## src/rtl/mem_arbiter.sv

```systemverilog
// mem_arbiter: two-master req/ack arbiter in front of a single-port memory.
// Round-robin by default; define ARB_FIXED_PRIO_EN for fixed m0 priority.
module mem_arbiter #(
  parameter int ADDR_W = 32,
  parameter int DATA_W = 32
) (
  input  logic              clk,
  input  logic              resetn,
  input  logic              m0_req,
  input  logic              m0_we,
  input  logic [ADDR_W-1:0] m0_addr,
  input  logic [DATA_W-1:0] m0_wdata,
  output logic              m0_ack,
  output logic [DATA_W-1:0] m0_rdata,
  input  logic              m1_req,
  input  logic              m1_we,
  input  logic [ADDR_W-1:0] m1_addr,
  input  logic [DATA_W-1:0] m1_wdata,
  output logic              m1_ack,
  output logic [DATA_W-1:0] m1_rdata,
  output logic [ADDR_W-1:0] mem_address,
  output logic [DATA_W-1:0] mem_data_out,
  input  logic [DATA_W-1:0] mem_data_in,
  output logic              mem_we,
  output logic              grant
);

  typedef enum logic [1:0] {
    IDLE,
    ACCESS,
    RESP
  } state_e;

  state_e            state_q, state_d;
  logic [ADDR_W-1:0] addr_q, addr_d;
  logic [DATA_W-1:0] wdata_q, wdata_d;
  logic              we_q, we_d;
  logic              ack0_q, ack0_d;
  logic              ack1_q, ack1_d;
  logic              grant_q, grant_d;
  logic              any_req;
  logic              win1;

  assign any_req = m0_req | m1_req;

`ifdef ARB_FIXED_PRIO_EN
  assign win1 = m1_req & ~m0_req;
`else
  logic last_q, last_d;
  // On contention the master that was not granted last wins.
  assign win1 = m1_req & (~m0_req | ~last_q);
`endif

  always_comb begin
    state_d = state_q;
    addr_d  = addr_q;
    wdata_d = wdata_q;
    we_d    = 1'b0;
    ack0_d  = 1'b0;
    ack1_d  = 1'b0;
    grant_d = grant_q;
`ifndef ARB_FIXED_PRIO_EN
    last_d  = last_q;
`endif
    unique case (state_q)
      IDLE, RESP: begin
        if (any_req) begin
          state_d = ACCESS;
          grant_d = win1;
          we_d    = win1 ? m1_we    : m0_we;
          addr_d  = win1 ? m1_addr  : m0_addr;
          wdata_d = win1 ? m1_wdata : m0_wdata;
`ifndef ARB_FIXED_PRIO_EN
          last_d  = win1;
`endif
        end else begin
          state_d = IDLE;
        end
      end
      ACCESS: begin
        state_d = RESP;
        ack0_d  = ~grant_q;
        ack1_d  = grant_q;
      end
      default: state_d = IDLE;
    endcase
  end

  always_ff @(posedge clk or negedge resetn) begin
    if (!resetn) begin
      state_q <= IDLE;
      addr_q  <= '0;
      wdata_q <= '0;
      we_q    <= 1'b0;
      ack0_q  <= 1'b0;
      ack1_q  <= 1'b0;
      grant_q <= 1'b0;
`ifndef ARB_FIXED_PRIO_EN
      last_q  <= 1'b1;
`endif
    end else begin
      state_q <= state_d;
      addr_q  <= addr_d;
      wdata_q <= wdata_d;
      we_q    <= we_d;
      ack0_q  <= ack0_d;
      ack1_q  <= ack1_d;
      grant_q <= grant_d;
`ifndef ARB_FIXED_PRIO_EN
      last_q  <= last_d;
`endif
    end
  end

  assign mem_address  = addr_q;
  assign mem_data_out = wdata_q;
  assign mem_we       = we_q;
  assign m0_ack       = ack0_q;
  assign m1_ack       = ack1_q;
  assign grant        = grant_q;
  assign m0_rdata     = mem_data_in;
  assign m1_rdata     = mem_data_in;

endmodule
```

## config.mk

```make
export PLATFORM = asap7
export DESIGN_NAME = mem_arbiter
export DESIGN_NICKNAME = d
export VERILOG_FILES = /design/src/rtl/mem_arbiter.sv
export SDC_FILE = /design/constraint.sdc
export NUM_CORES = 1
export LEC_CHECK = 0
export BUFFER_PORTS_ARGS = -buffer_cell BUFx2_ASAP7_75t_R
export CORE_MARGIN = 2
export CORE_UTILIZATION = 45
export CORNER = WC
export CTS_CLUSTER_DIAMETER = 40
export DETAILED_ROUTE_END_ITERATION = 12
export PLACE_DENSITY = 0.82
export SLEW_MARGIN = 20
export SYNTH_ARGS = -nofsm -noshare
export SYNTH_HDL_FRONTEND = slang
export SYNTH_SLANG_ARGS = --single-unit
export TNS_END_PERCENT = 50
```

## constraint.sdc

```tcl
# times in ps, capacitances in fF
create_clock -name clk -period 440 [get_ports clk]
set_input_delay 88 -clock clk [delete_from_list [all_inputs] [get_ports clk]]
set_output_delay 88 -clock clk [all_outputs]
set_load 5 [all_outputs]
```

==> reports/results.tsv, run 1 <==
stage	metric	value	unit
floorplan	die_y	15.71	um
power	switching_share	37.21	%
sta	drv_slew	0	
cts	worstSkewPairLatency	92	ps
power	p_int	0.0003394	W
place	globalplace.congestion	0.5722	
power	p_sw	0.0002016	W
cells_and_area	mostFrequentLayoutCells	BUFx2, DFFASRHQNx1, TIEHIx1	
detailed_routing	dr.first_iter.drc_count	177	
sta	rsz0062_at_grt	no	
sta	layout_setup_ws	49.94	ps
cells_and_area	fin_nets	807	
power	power_density	7069	nW/um^2
power	comb_power_share	45.5	%
sta	fmax	2.564	GHz
logic_synthesis	yosysWarnings	1	
cts	cts.clk_slew.worst_paths	35	ps
run	drv_cap	0	
critical_path	critPathArrivalTime	454	ps
detailed_routing	drtPass1Iterations	4	
cells_and_area	drive_gt1_share	56.19	%
hold_path	hold_class	input port to async pin	
cts	clk_path_buf_depth	2	
logic_synthesis	async_flop_share	100.0	%
sta	period_share	88.65	%
detailed_routing	viasPerCell	6.486	
logic_synthesis	yosysUniqueCellTypes	19	
logic_synthesis	yosysTopAreaCellShare	43.65	%
cts	cts_made_buffers	9	
sta	finalClockSkew	6.857	ps
power	seqPwrFrac	35.3	%
logic_synthesis	avgSynthCellArea	0.1398	um^2
critical_path	crit_path_max_fanout	21	
logic_synthesis	syn_inst	441	
global_route	grt_overflow_total	0	
critical_path	critPathLaunchType	flop	
floorplan	start_util	46.83	%
critical_path	crit_type	flop to flop	
global_route	grt_start_max_net_pins	55	
sta	hold_violations	0	
sta	maxSlewHeadroom	35.55	%
cts	htree_levels	3	
cells_and_area	antenna_cells	0	
cells_and_area	fill_cells	667	
detailed_routing	wirelength	1623	um
detailed_routing	wl_per_cell	2.223	um
place	io_buffers	201	
detailed_routing	vias	4735	
critical_path	cpPeakStageDelay	121	ps
global_route	grt_pass1_wl	2435	um
cts	cts.repair.resized	0	
floorplan	io_pins	298	
cts	cts_setup_buffers	0	
detailed_routing	drc	0	
critical_path	path_buf_inv	2	
cts	cts.sinks	71	
critical_path	cp_cell_sequence	OAI21x1, INVx3, BUFx2, OA22x2	
logic_synthesis	synth_top_area_cell	DFFASRHQNx1	
floorplan	die_area	246.6	um^2
floorplan	coreArea	131.7	um^2
power	clockPowerShare	19.2	%
power	ir_worst_vdd	2773	uV
sta	setup_tns	0	ps
critical_path	worst_setup_path_end_kind	flop	
sta	fin_crit	390.1	ps
place	pre_cts_ws	63.00	ps
place	dp_hpwl	1278	um
global_route	grt_pass1_vias	4596	
cells_and_area	final_core_util	58.21	%
global_route	grt_usage	7.800	%
logic_synthesis	ys_seq_area_share	43.65	%
critical_path	required	504	ps
cells_and_area	layout_commonest_cell	BUFx2	
critical_path	cpLargestDelayFamily	compound AO/OA/AOI/OAI gates	
outcome	status	finished, final reports clean	
floorplan	die_width	15.71	um
sta	setup_violations	0	
detailed_routing	ant_nets	0	
cells_and_area	area_delta_synth_final	24.28	%
logic_synthesis	synthFlopType	DFFASRHQNx1	
cts	cts_tree	built	
logic_synthesis	ys_top_cells_by_area	DFFASRHQNx1, OA22x2, AO21x1	
floorplan	rows	42	
critical_path	slowest_stage	DFFASRHQNx1	
logic_synthesis	ys_ff_latch	71	
cts	holdBufCountCts	0	
cts	cts_root_buf	BUFx4	
power	power.leakage	719.6	nW
sta	worst_pin_slew	206.2	ps
logic_synthesis	synth_area	61.66	um^2
## power groups by stage
stage | registers (W) | logic (W) | clock network (W)
6_report | 0.000191 | 0.000246 | 0.000104
5_1_grt | 0.000193 | 0.000257 | 0.000111
4_1_cts | 0.000192 | 0.000248 | 0.000106
3_5_place_dp | 0.000195 | 0.000248 | 0
3_3_place_gp | 0.000195 | 0.000245 | 0
2_1_floorplan | 0.000194 | 0.000206 | 0
## kinds of logic after synthesis
group | count (synthesis) | share of synthesized area, %
other | 1 | 0.07094
AND/OR/NAND/NOR | 71 | 12.82
AO/OA/AOI/OAI | 134 | 25.28
buffers and inverters | 164 | 18.18
flip-flops | 71 | 43.65
## metal layers
layer	vias to the layer above	global-route usage (%)	routed length, um	part of all wire (%)
M1	1692	-	-	-
M2	2439	15.10	538	33
M3	413	13.81	678	42
M4	173	5.821	255	16
M5	18	3.964	148	9.1
M6	0	0.1500	1	0.062
M7	-	0	0	0
## worst paths after layout
kind / depth (start not counted) / from / slack (ps) / end
max in group asynchronous: 2 / resetn / 279 / mem_data_out[12]
worst max register to register: 4 / state_q[0] / 50 / mem_data_out[20]
worst min-delay path: 1 / resetn / 19 / mem_data_out[16]
worst max-delay path: 4 / state_q[0] / 50 / mem_data_out[20]
min in group clk: 3 / m0_req / 42 / last_q
worst min register to register: 1 / grant / 91 / m0_ack
## flip-flops by register name, summed over array words and instances, names as in the netlist
name,cells
m1_ack,1
mem_address,32
grant,1
mem_data_out,32
state_q,2
mem_we,1
m0_ack,1
last_q,1
## area by class of cell
cell class                      count  area [um^2]  area share [%]
Sequential cell                    71        26.91           35.12
Multi-Input combinational cell    205        23.49           30.65
Timing Repair Buffer              211        15.70           20.49
Inverter                           72        3.208           4.186
Tie cell                           71        3.106           4.053
Tap cell                           84        2.449           3.196
Clock buffer                       14        1.618           2.112
Clock inverter                      2       0.1458          0.1903
## cells in the mapped netlist, types with 3 or more instances
| library cell | n |
|---|---|
| BUFx3 | 7 |
| OA22x2 | 64 |
| INVx2 | 3 |
| DFFASRHQNx1 | 71 |
| AO21x1 | 65 |
| INVx1 | 69 |
| AND3x1 | 3 |
| AND2x4 | 29 |
| BUFx2 | 78 |
| AND2x2 | 38 |
| BUFx12f | 6 |
## stage by stage
step | cells | hold slack (ps) | total power [W] | instance area, um^2
after global placement | 714 | 94.50 | 0.0004393 | 74.87
after CTS | 730 | 20.13 | 0.0005454 | 76.63
after detailed placement | 714 | 97.29 | 0.0004427 | 74.87
after floorplan | 511 | 45.16 | 0.0003997 | 64.72
final | 730 | 19.33 | 0.0005417 | 76.63
after global routing | 730 | 13.43 | 0.0005606 | 76.63
Note: power is estimated with default switching activity, not from simulation.
==> run 2, diff against run 1 <==
--- a/config.mk
+++ b/config.mk
@@ -7,11 +7,11 @@
 export LEC_CHECK = 0
 export BUFFER_PORTS_ARGS = -buffer_cell BUFx2_ASAP7_75t_R
 export CORE_MARGIN = 2
-export CORE_UTILIZATION = 45
+export CORE_UTILIZATION = 41
 export CORNER = WC
 export CTS_CLUSTER_DIAMETER = 40
 export DETAILED_ROUTE_END_ITERATION = 12
-export PLACE_DENSITY = 0.82
+export PLACE_DENSITY = 0.79
 export SLEW_MARGIN = 20
 export SYNTH_ARGS = -nofsm -noshare
 export SYNTH_HDL_FRONTEND = slang
==> constraint.sdc (replaced) <==
# times in ps, capacitances in fF
create_clock -name clk -period 330 [get_ports clk]
set_input_delay 66 -clock clk [delete_from_list [all_inputs] [get_ports clk]]
set_output_delay 66 -clock clk [all_outputs]
set_load 5 [all_outputs]
==> run 2 against run 1 <==
The flow now finishes with violations (setup timing). Final area up 2.4%. Register-to-register slack worse by 53 ps. Flip-flop and latch count unchanged. Sequential power is 33% higher. Worst hold slack worse by 5.7 ps. Sequential share of layout area is 0.81 points lower. Critical path depth grew 1. Die area increased by 7.2%.
==> reports/results.tsv, run 2 (synthesis gave the netlist of run 1 again) <==
stage	metric	value	unit	change
critical_path	cpPeakStageDelay	104	ps	-17 ps
power	ir_worst_vdd	2944	uV	+6.2%
global_route	grt_pass1_wl	2472	um	+1.5%
power	power_density	9512	nW/um^2	+35%
outcome	violations	setup timing		
sta	setup_violations	5		+5
detailed_routing	wl_m2	515	um	-4.3%
global_route	grt_usage	7.357	%	-0.44 points
place	dp_hpwl	1338	um	+4.7%
power	power	0.0007461	W	+38%
sta	worst_pin_slew	158.2	ps	-48.02 ps
global_route	grt_overflow_total	0		unchanged
cells_and_area	drive_gt1_share	56.66	%	+0.47 points
critical_path	crit_path_max_fanout	19		-9.5%
run	drv_cap	0		unchanged
place	io_buffers	201		unchanged
floorplan	die_width	16.26	um	+3.6%
critical_path	critPathArrivalTime	393	ps	-60 ps
hold_path	hold_class	input port to async pin		
detailed_routing	drc	0		unchanged
sta	finalClockSkew	6.968	ps	+0.1112 ps
critical_path	rr_endpoint	mem_address[15]		
critical_path	worst-r2r-setup-slack	-3	ps	-53 ps
critical_path	reg2reg_from	last_q		
detailed_routing	wl_per_cell	2.242	um	+0.82%
detailed_routing	wl_m3	731	um	+7.8%
floorplan	rows	44		+4.8%
floorplan	coreArea	145.0	um^2	+10%
sta	drv_slew	0		unchanged
critical_path	slowest_stage	DFFASRHQNx1		
detailed_routing	dr.first_iter.drc_count	111		-37%
critical_path	r2r_cells	5		+1
sta	rsz0062_at_grt	yes		
cells_and_area	instances_no_fill	741		+1.5%
cells_and_area	mostFrequentLayoutCells	BUFx2, DFFASRHQNx1, TIEHIx1		
critical_path	required	390	ps	-113 ps
floorplan	io_pins	298		unchanged
place	dp_cells	722		+1.1%
cells_and_area	area_delta_synth_final	27.22	%	
critical_path	cp_cell_sequence	INVx2, AO21x2, BUFx6f, AND2x2, OA22x2		
detailed_routing	vias	4735		unchanged
sta	fmax	3.004	GHz	+17%
sta	layout_setup_ws	-2.942	ps	-52.88 ps
detailed_routing	wirelength	1661	um	+2.3%
cts	cts_made_buffers	9		unchanged
floorplan	start_util	42.53	%	-4.3 points
floorplan	die_area	264.5	um^2	+7.2%
global_route	grt_pass1_vias	4687		+2.0%
sta	maxSlewHeadroom	50.56	%	+15 points
cts	worstSkewPairLatency	91	ps	about the same
sta	fin_crit	332.9	ps	-57.12 ps
cts	cts_root_buf	BUFx4		
detailed_routing	ant_nets	0		unchanged
cells_and_area	fin_nets	815		+0.99%
cells_and_area	antenna_cells	0		unchanged
floorplan	die_y	16.26	um	+3.6%
global_route	grt_start_max_net_pins	36		-35%
cts	cts_tree	built		
detailed_routing	viasPerCell	6.390		-1.5%
sta	period_share	100.9	%	+12 points
detailed_routing	drtPass1Iterations	4		unchanged
critical_path	crit_type	flop to flop		
critical_path	critPathLaunchType	flop		
critical_path	worst_setup_path_end_kind	flop		
place	globalplace.congestion	0.5618		-1.8%
cts	cts.sinks	71		unchanged
cells_and_area	layout_commonest_cell	BUFx2		
sta	hold_violations	0		unchanged
detailed_routing	wl_m4	253	um	-0.78%
cts	htree_levels	3		unchanged
cts	clk_path_buf_depth	2		unchanged
power	power.leakage	759.5	nW	+5.5%
cts	cts.clk_slew.worst_paths	34	ps	about the same
outcome	status	finished, violations left		
run 2: per-layer routing:
metal	share of wire, %	vias up	global-route usage [%]
M1	-	1707	-
M4	15	183	4.691
M6	0.18	0	0.2121
M5	9.4	29	4.305
M2	31	2398	13.51
M7	0	-	0
M3	44	418	13.76
run 2: cell type report:
| type | count | area, um^2 |
|---|---|---|
| clock inverters | 1 | 0.08748 |
| multi-input cells | 205 | 23.49 |
| inverters | 72 | 3.208 |
| clock buffers | 14 | 1.779 |
| tie cells | 71 | 3.106 |
| flip-flops and latches | 71 | 26.91 |
| repair buffers | 219 | 17.29 |
| well taps | 88 | 2.566 |
| fillers | 748 | 66.54 |
run 2: how the worst max path moves through the flow:
stage,from,endpoint
floorplan,state_q[0],mem_address[0]
global placement,last_q,mem_address[16]
detailed placement,last_q,mem_address[24]
CTS,last_q,mem_we
global route,last_q,mem_address[15]
finish,last_q,mem_address[15]
run 2: power breakdown:
part / switching, W / internal (W)
Clock: 0.0000666 / 0.0000794
Combinational: 0.000190 / 0.000155
Sequential: 0.0000133 / 0.000241
Total: 0.000270 / 0.000475
run 2: per-stage QoR:
step           hold slack (ps)  util [%]  area (um^2)  setup slack (ps)  TNS [ps]
2_1_floorplan            23.16         -        64.72             7.899         0
3_3_place_gp             96.90     52.20        75.68             7.302         0
3_5_place_dp             96.41     52.20        75.68             3.430         0
4_1_cts                  14.19     53.60        77.71            -1.019    -3.581
5_1_grt                  10.02     54.10        78.44            -10.30    -279.3
6_report                 13.64     54.10        78.44            -2.942    -5.494
run 2: critical path, delay by kind of cell, from the launching register on:
kind / cells / cell delay (ps)
DFF: 1 / 104
and+or+nand+nor: 1 / 40
buffers and inverters: 2 / 71
AOI/OAI and AO/OA: 2 / 78
run 2: timing repair:
item / CTS / global route
hold buffers: 1 / 0
gates cloned: 0 / 0
endpoints found under the hold margin: 27 / 0
setup buffers: 1 / 2
setup endpoints to repair: 5 / 96
resized for setup: 1 / 38
==> run 3, diff against run 2 <==
--- a/config.mk
+++ b/config.mk
@@ -5,9 +5,11 @@
 export SDC_FILE = /design/constraint.sdc
 export NUM_CORES = 1
 export LEC_CHECK = 0
+export ABC_AREA = 1
+export ABC_CLOCK_PERIOD_IN_PS = 330
 export BUFFER_PORTS_ARGS = -buffer_cell BUFx2_ASAP7_75t_R
 export CORE_MARGIN = 2
-export CORE_UTILIZATION = 41
+export CORE_UTILIZATION = 43
 export CORNER = WC
 export CTS_CLUSTER_DIAMETER = 40
 export DETAILED_ROUTE_END_ITERATION = 12
==> run 3 against run 2 <==
Largest power group unchanged. Count of clock-buffer cells in the layout is 1 higher. Flip-flop and latch count stayed put. Synthesized cell count is 15% higher. The run now ends clean. Sequential power is 4% higher. Sequential share of layout area is 6.8 points lower. Final cell count is 29% higher. Non-clock buffer count is 148 higher. Critical path depth is 3 lower. Final area is 25% higher. Largest cell class is now multi-input combinational cells. Utilization is 5.8 points higher. Clock power is 10% lower.
==> reports/results.tsv, run 3 <==
stage	metric	value	unit	change
critical_path	required	264	ps	-126 ps
sta	drv_slew	0		unchanged
logic_synthesis	netlist_top_cells_count	AOI21x1, DFFASRHQNx1, INVx1		
cts	clk_path_buf_depth	2		unchanged
global_route	grt_pass1_wl	2601	um	+5.2%
hold_path	hold_class	input port to flop		
sta	setup_violations	0		-5
detailed_routing	ant_nets	0		unchanged
critical_path	rr_endpoint	mem_data_out[29]		
logic_synthesis	yosysMostFrequentCell	AOI21x1		
critical_path	reg2reg_from	last_q		
outcome	status	finished, final reports clean		
detailed_routing	wirelength	1861	um	+12%
power	power	0.0008043	W	+7.8%
place	io_buffers	201		unchanged
detailed_routing	top_layer_used	M6		
floorplan	start_util	43.93	%	+1.4 points
logic_synthesis	yosysUniqueCellTypes	18		-1
sta	fmax	3.110	GHz	+3.5%
critical_path	worst-r2r-setup-slack	14	ps	+17 ps
logic_synthesis	avgSynthCellArea	0.1419	um^2	+1.5%
cts	worstSkewPairLatency	90	ps	about the same
cts	cts_tree	built		
global_route	grt_start_max_net_pins	28		-22%
cts	cts.sinks	71		unchanged
logic_synthesis	synth_area	71.65	um^2	+16%
detailed_routing	wl_m3	778	um	+6.4%
place	dp_hpwl	1417	um	+5.9%
detailed_routing	drc	0		unchanged
cts	htree_levels	3		unchanged
global_route	grt_pass1_vias	4900		+4.5%
sta	finalClockSkew	5.352	ps	-1.616 ps
global_route	grt_usage	7.283	%	-0.074 points
logic_synthesis	ys_ff_latch	71		unchanged
floorplan	die_area	285.9	um^2	+8.1%
critical_path	crit_type	flop to output pin		
logic_synthesis	synthFlopType	DFFASRHQNx1		
floorplan	io_pins	298		unchanged
power	ir_worst_vdd	2251	uV	-24%
sta	rsz0062_at_grt	yes		
logic_synthesis	yosysTopAreaCellShare	37.57	%	-6.1 points
critical_path	critPathLaunchType	flop		
cts	cts.clk_slew.worst_paths	34	ps	about the same
sta	period_share	97.44	%	-3.5 points
hold_path	min-delay-start	m0_addr[6]		
floorplan	die_width	16.91	um	+4.0%
logic_synthesis	ys_top_cells_by_area	DFFASRHQNx1, AOI21x1, AND2x4		
floorplan	rows	47		+6.8%
hold_path	hold_depth	3		
critical_path	critPathArrivalTime	256	ps	-138 ps
sta	hold_slack	4.363	ps	-9.275 ps
cells_and_area	multi_input_comb_area	31.20	um^2	+33%
sta	fin_crit	321.5	ps	-11.40 ps
floorplan	die_y	16.91	um	+4.0%
sta	worst_pin_slew	113.7	ps	-44.56 ps
detailed_routing	wl_m2	603	um	+17%
cts	cts_root_buf	BUFx4		
hold_path	hold_path_end	mem_address[6]		
detailed_routing	drtPass1Iterations	4		unchanged
power	power_density	8229	nW/um^2	-13%
critical_path	cp_cell_sequence	INVx1, BUFx3		
logic_synthesis	synth_top_area_cell	DFFASRHQNx1		
cells_and_area	layout_commonest_cell	BUFx2		
cts	cts_made_buffers	9		unchanged
logic_synthesis	async_flop_share	100.0	%	unchanged
detailed_routing	vias	5605		+18%
place	globalplace.congestion	0.5776		+2.8%
critical_path	r2r_cells	6		+1
cells_and_area	drive_gt1_share	54.34	%	-2.3 points
sta	setup_tns	0	ps	+5.494 ps
global_route	grt_overflow_total	0		unchanged
cells_and_area	fill_cells	789		+5.5%
sta	hold_violations	0		unchanged
detailed_routing	dr.first_iter.drc_count	79		-29%
power	power.leakage	990.3	nW	+30%
critical_path	worst_setup_path_end_kind	output pin		
sta	maxSlewHeadroom	64.48	%	+14 points
critical_path	crit_path_max_fanout	2		-17
cells_and_area	antenna_cells	0		unchanged
detailed_routing	wl_m4	263	um	+4.0%
cells_and_area	fin_nets	1027		+26%
critical_path	cpPeakStageDelay	104	ps	about the same
detailed_routing	wl_per_cell	1.941	um	-13%
logic_synthesis	syn_inst	505		+15%
cells_and_area	area_delta_synth_final	36.43	%	
floorplan	coreArea	163.1	um^2	+12%
run	drv_cap	0		unchanged
logic_synthesis	ys_seq_area_share	37.57	%	-6.1 points
logic_synthesis	yosysWarnings	1		unchanged
critical_path	slowest_stage	DFFASRHQNx1		
cells_and_area	mostFrequentLayoutCells	BUFx2, AOI21x1, DFFASRHQNx1, TIEHIx1, INVx1		
detailed_routing	viasPerCell	5.845		-8.5%
cells_and_area	regArea	26.91	um^2	unchanged
[run 3: logic make-up (layout without fill, tap and decap cells)]
group | after synthesis | after routing | synth area share [%]
other cells | 1 | 71 | 0.06105
compound gates | 134 | 134 | 21.82
simple gates | 134 | 134 | 21.73
buf+inv | 165 | 455 | 18.82
flops | 71 | 71 | 37.57
[run 3: final cells by class]
cell class,instances,area share (%)
Sequential cell,71,27.54
Tap cell,94,2.804
Tie cell,71,3.177
Multi-Input combinational cell,268,31.92
Inverter,73,3.311
Clock buffer,15,1.626
Timing Repair Buffer,367,29.62
[run 3: report_power, final]
part / total (W) / internal [W] / switching (W)
Sequential: 0.000263 / 0.000237 / 0.0000254
Combinational: 0.000411 / 0.000188 / 0.000222
Clock: 0.000131 / 0.0000653 / 0.0000656
Total: 0.000804 / 0.000490 / 0.000313
[run 3: worst max-delay path by stage]
stage	from	end	slack, ps	cells after the start
global route	grant	grant	-7	2
CTS	last_q	mem_we	0.008	6
detailed placement	last_q	last_q	-6	5
floorplan	last_q	mem_address[0]	32	5
finish	mem_data_out[4]	mem_data_out[4]	8	2
global placement	last_q	last_q	0.8	5
[run 3: timing repair]
action | 4_1_cts | 5_1_grt
setup endpoints to repair | 17 | 117
hold endpoints to repair | 47 | 51
setup buffers | 4 | 27
hold buffers | 39 | 65
pin swaps | 0 | 0
gates resized for setup | 13 | 41
[run 3: critical path: cells and delay by family, from the launching register on]
family / cells / cell delay, ps
flip-flops: 1 / 104
buffers and inverters: 2 / 60
[run 3: metrics by stage]
stage          setup slack (ps)  area, um^2  util (%)  instances
4_1_cts                0.007633       90.25     55.34        867
3_3_place_gp             0.8427       85.34     52.32        809
5_1_grt                  -7.431       97.74     59.93        959
6_report                  8.463       97.74     59.93        959
3_5_place_dp             -5.596       85.34     52.32        809
2_1_floorplan             31.72       74.71         -        575
[run 3: layer usage]
| layer | track usage, % | up-vias |
|---|---|---|
| M7 | 0 | - |
| M6 | 0.3919 | 0 |
| M5 | 5.072 | 39 |
| M4 | 4.310 | 221 |
| M3 | 11.99 | 418 |
| M2 | 14.82 | 2799 |
| M1 | - | 2128 |
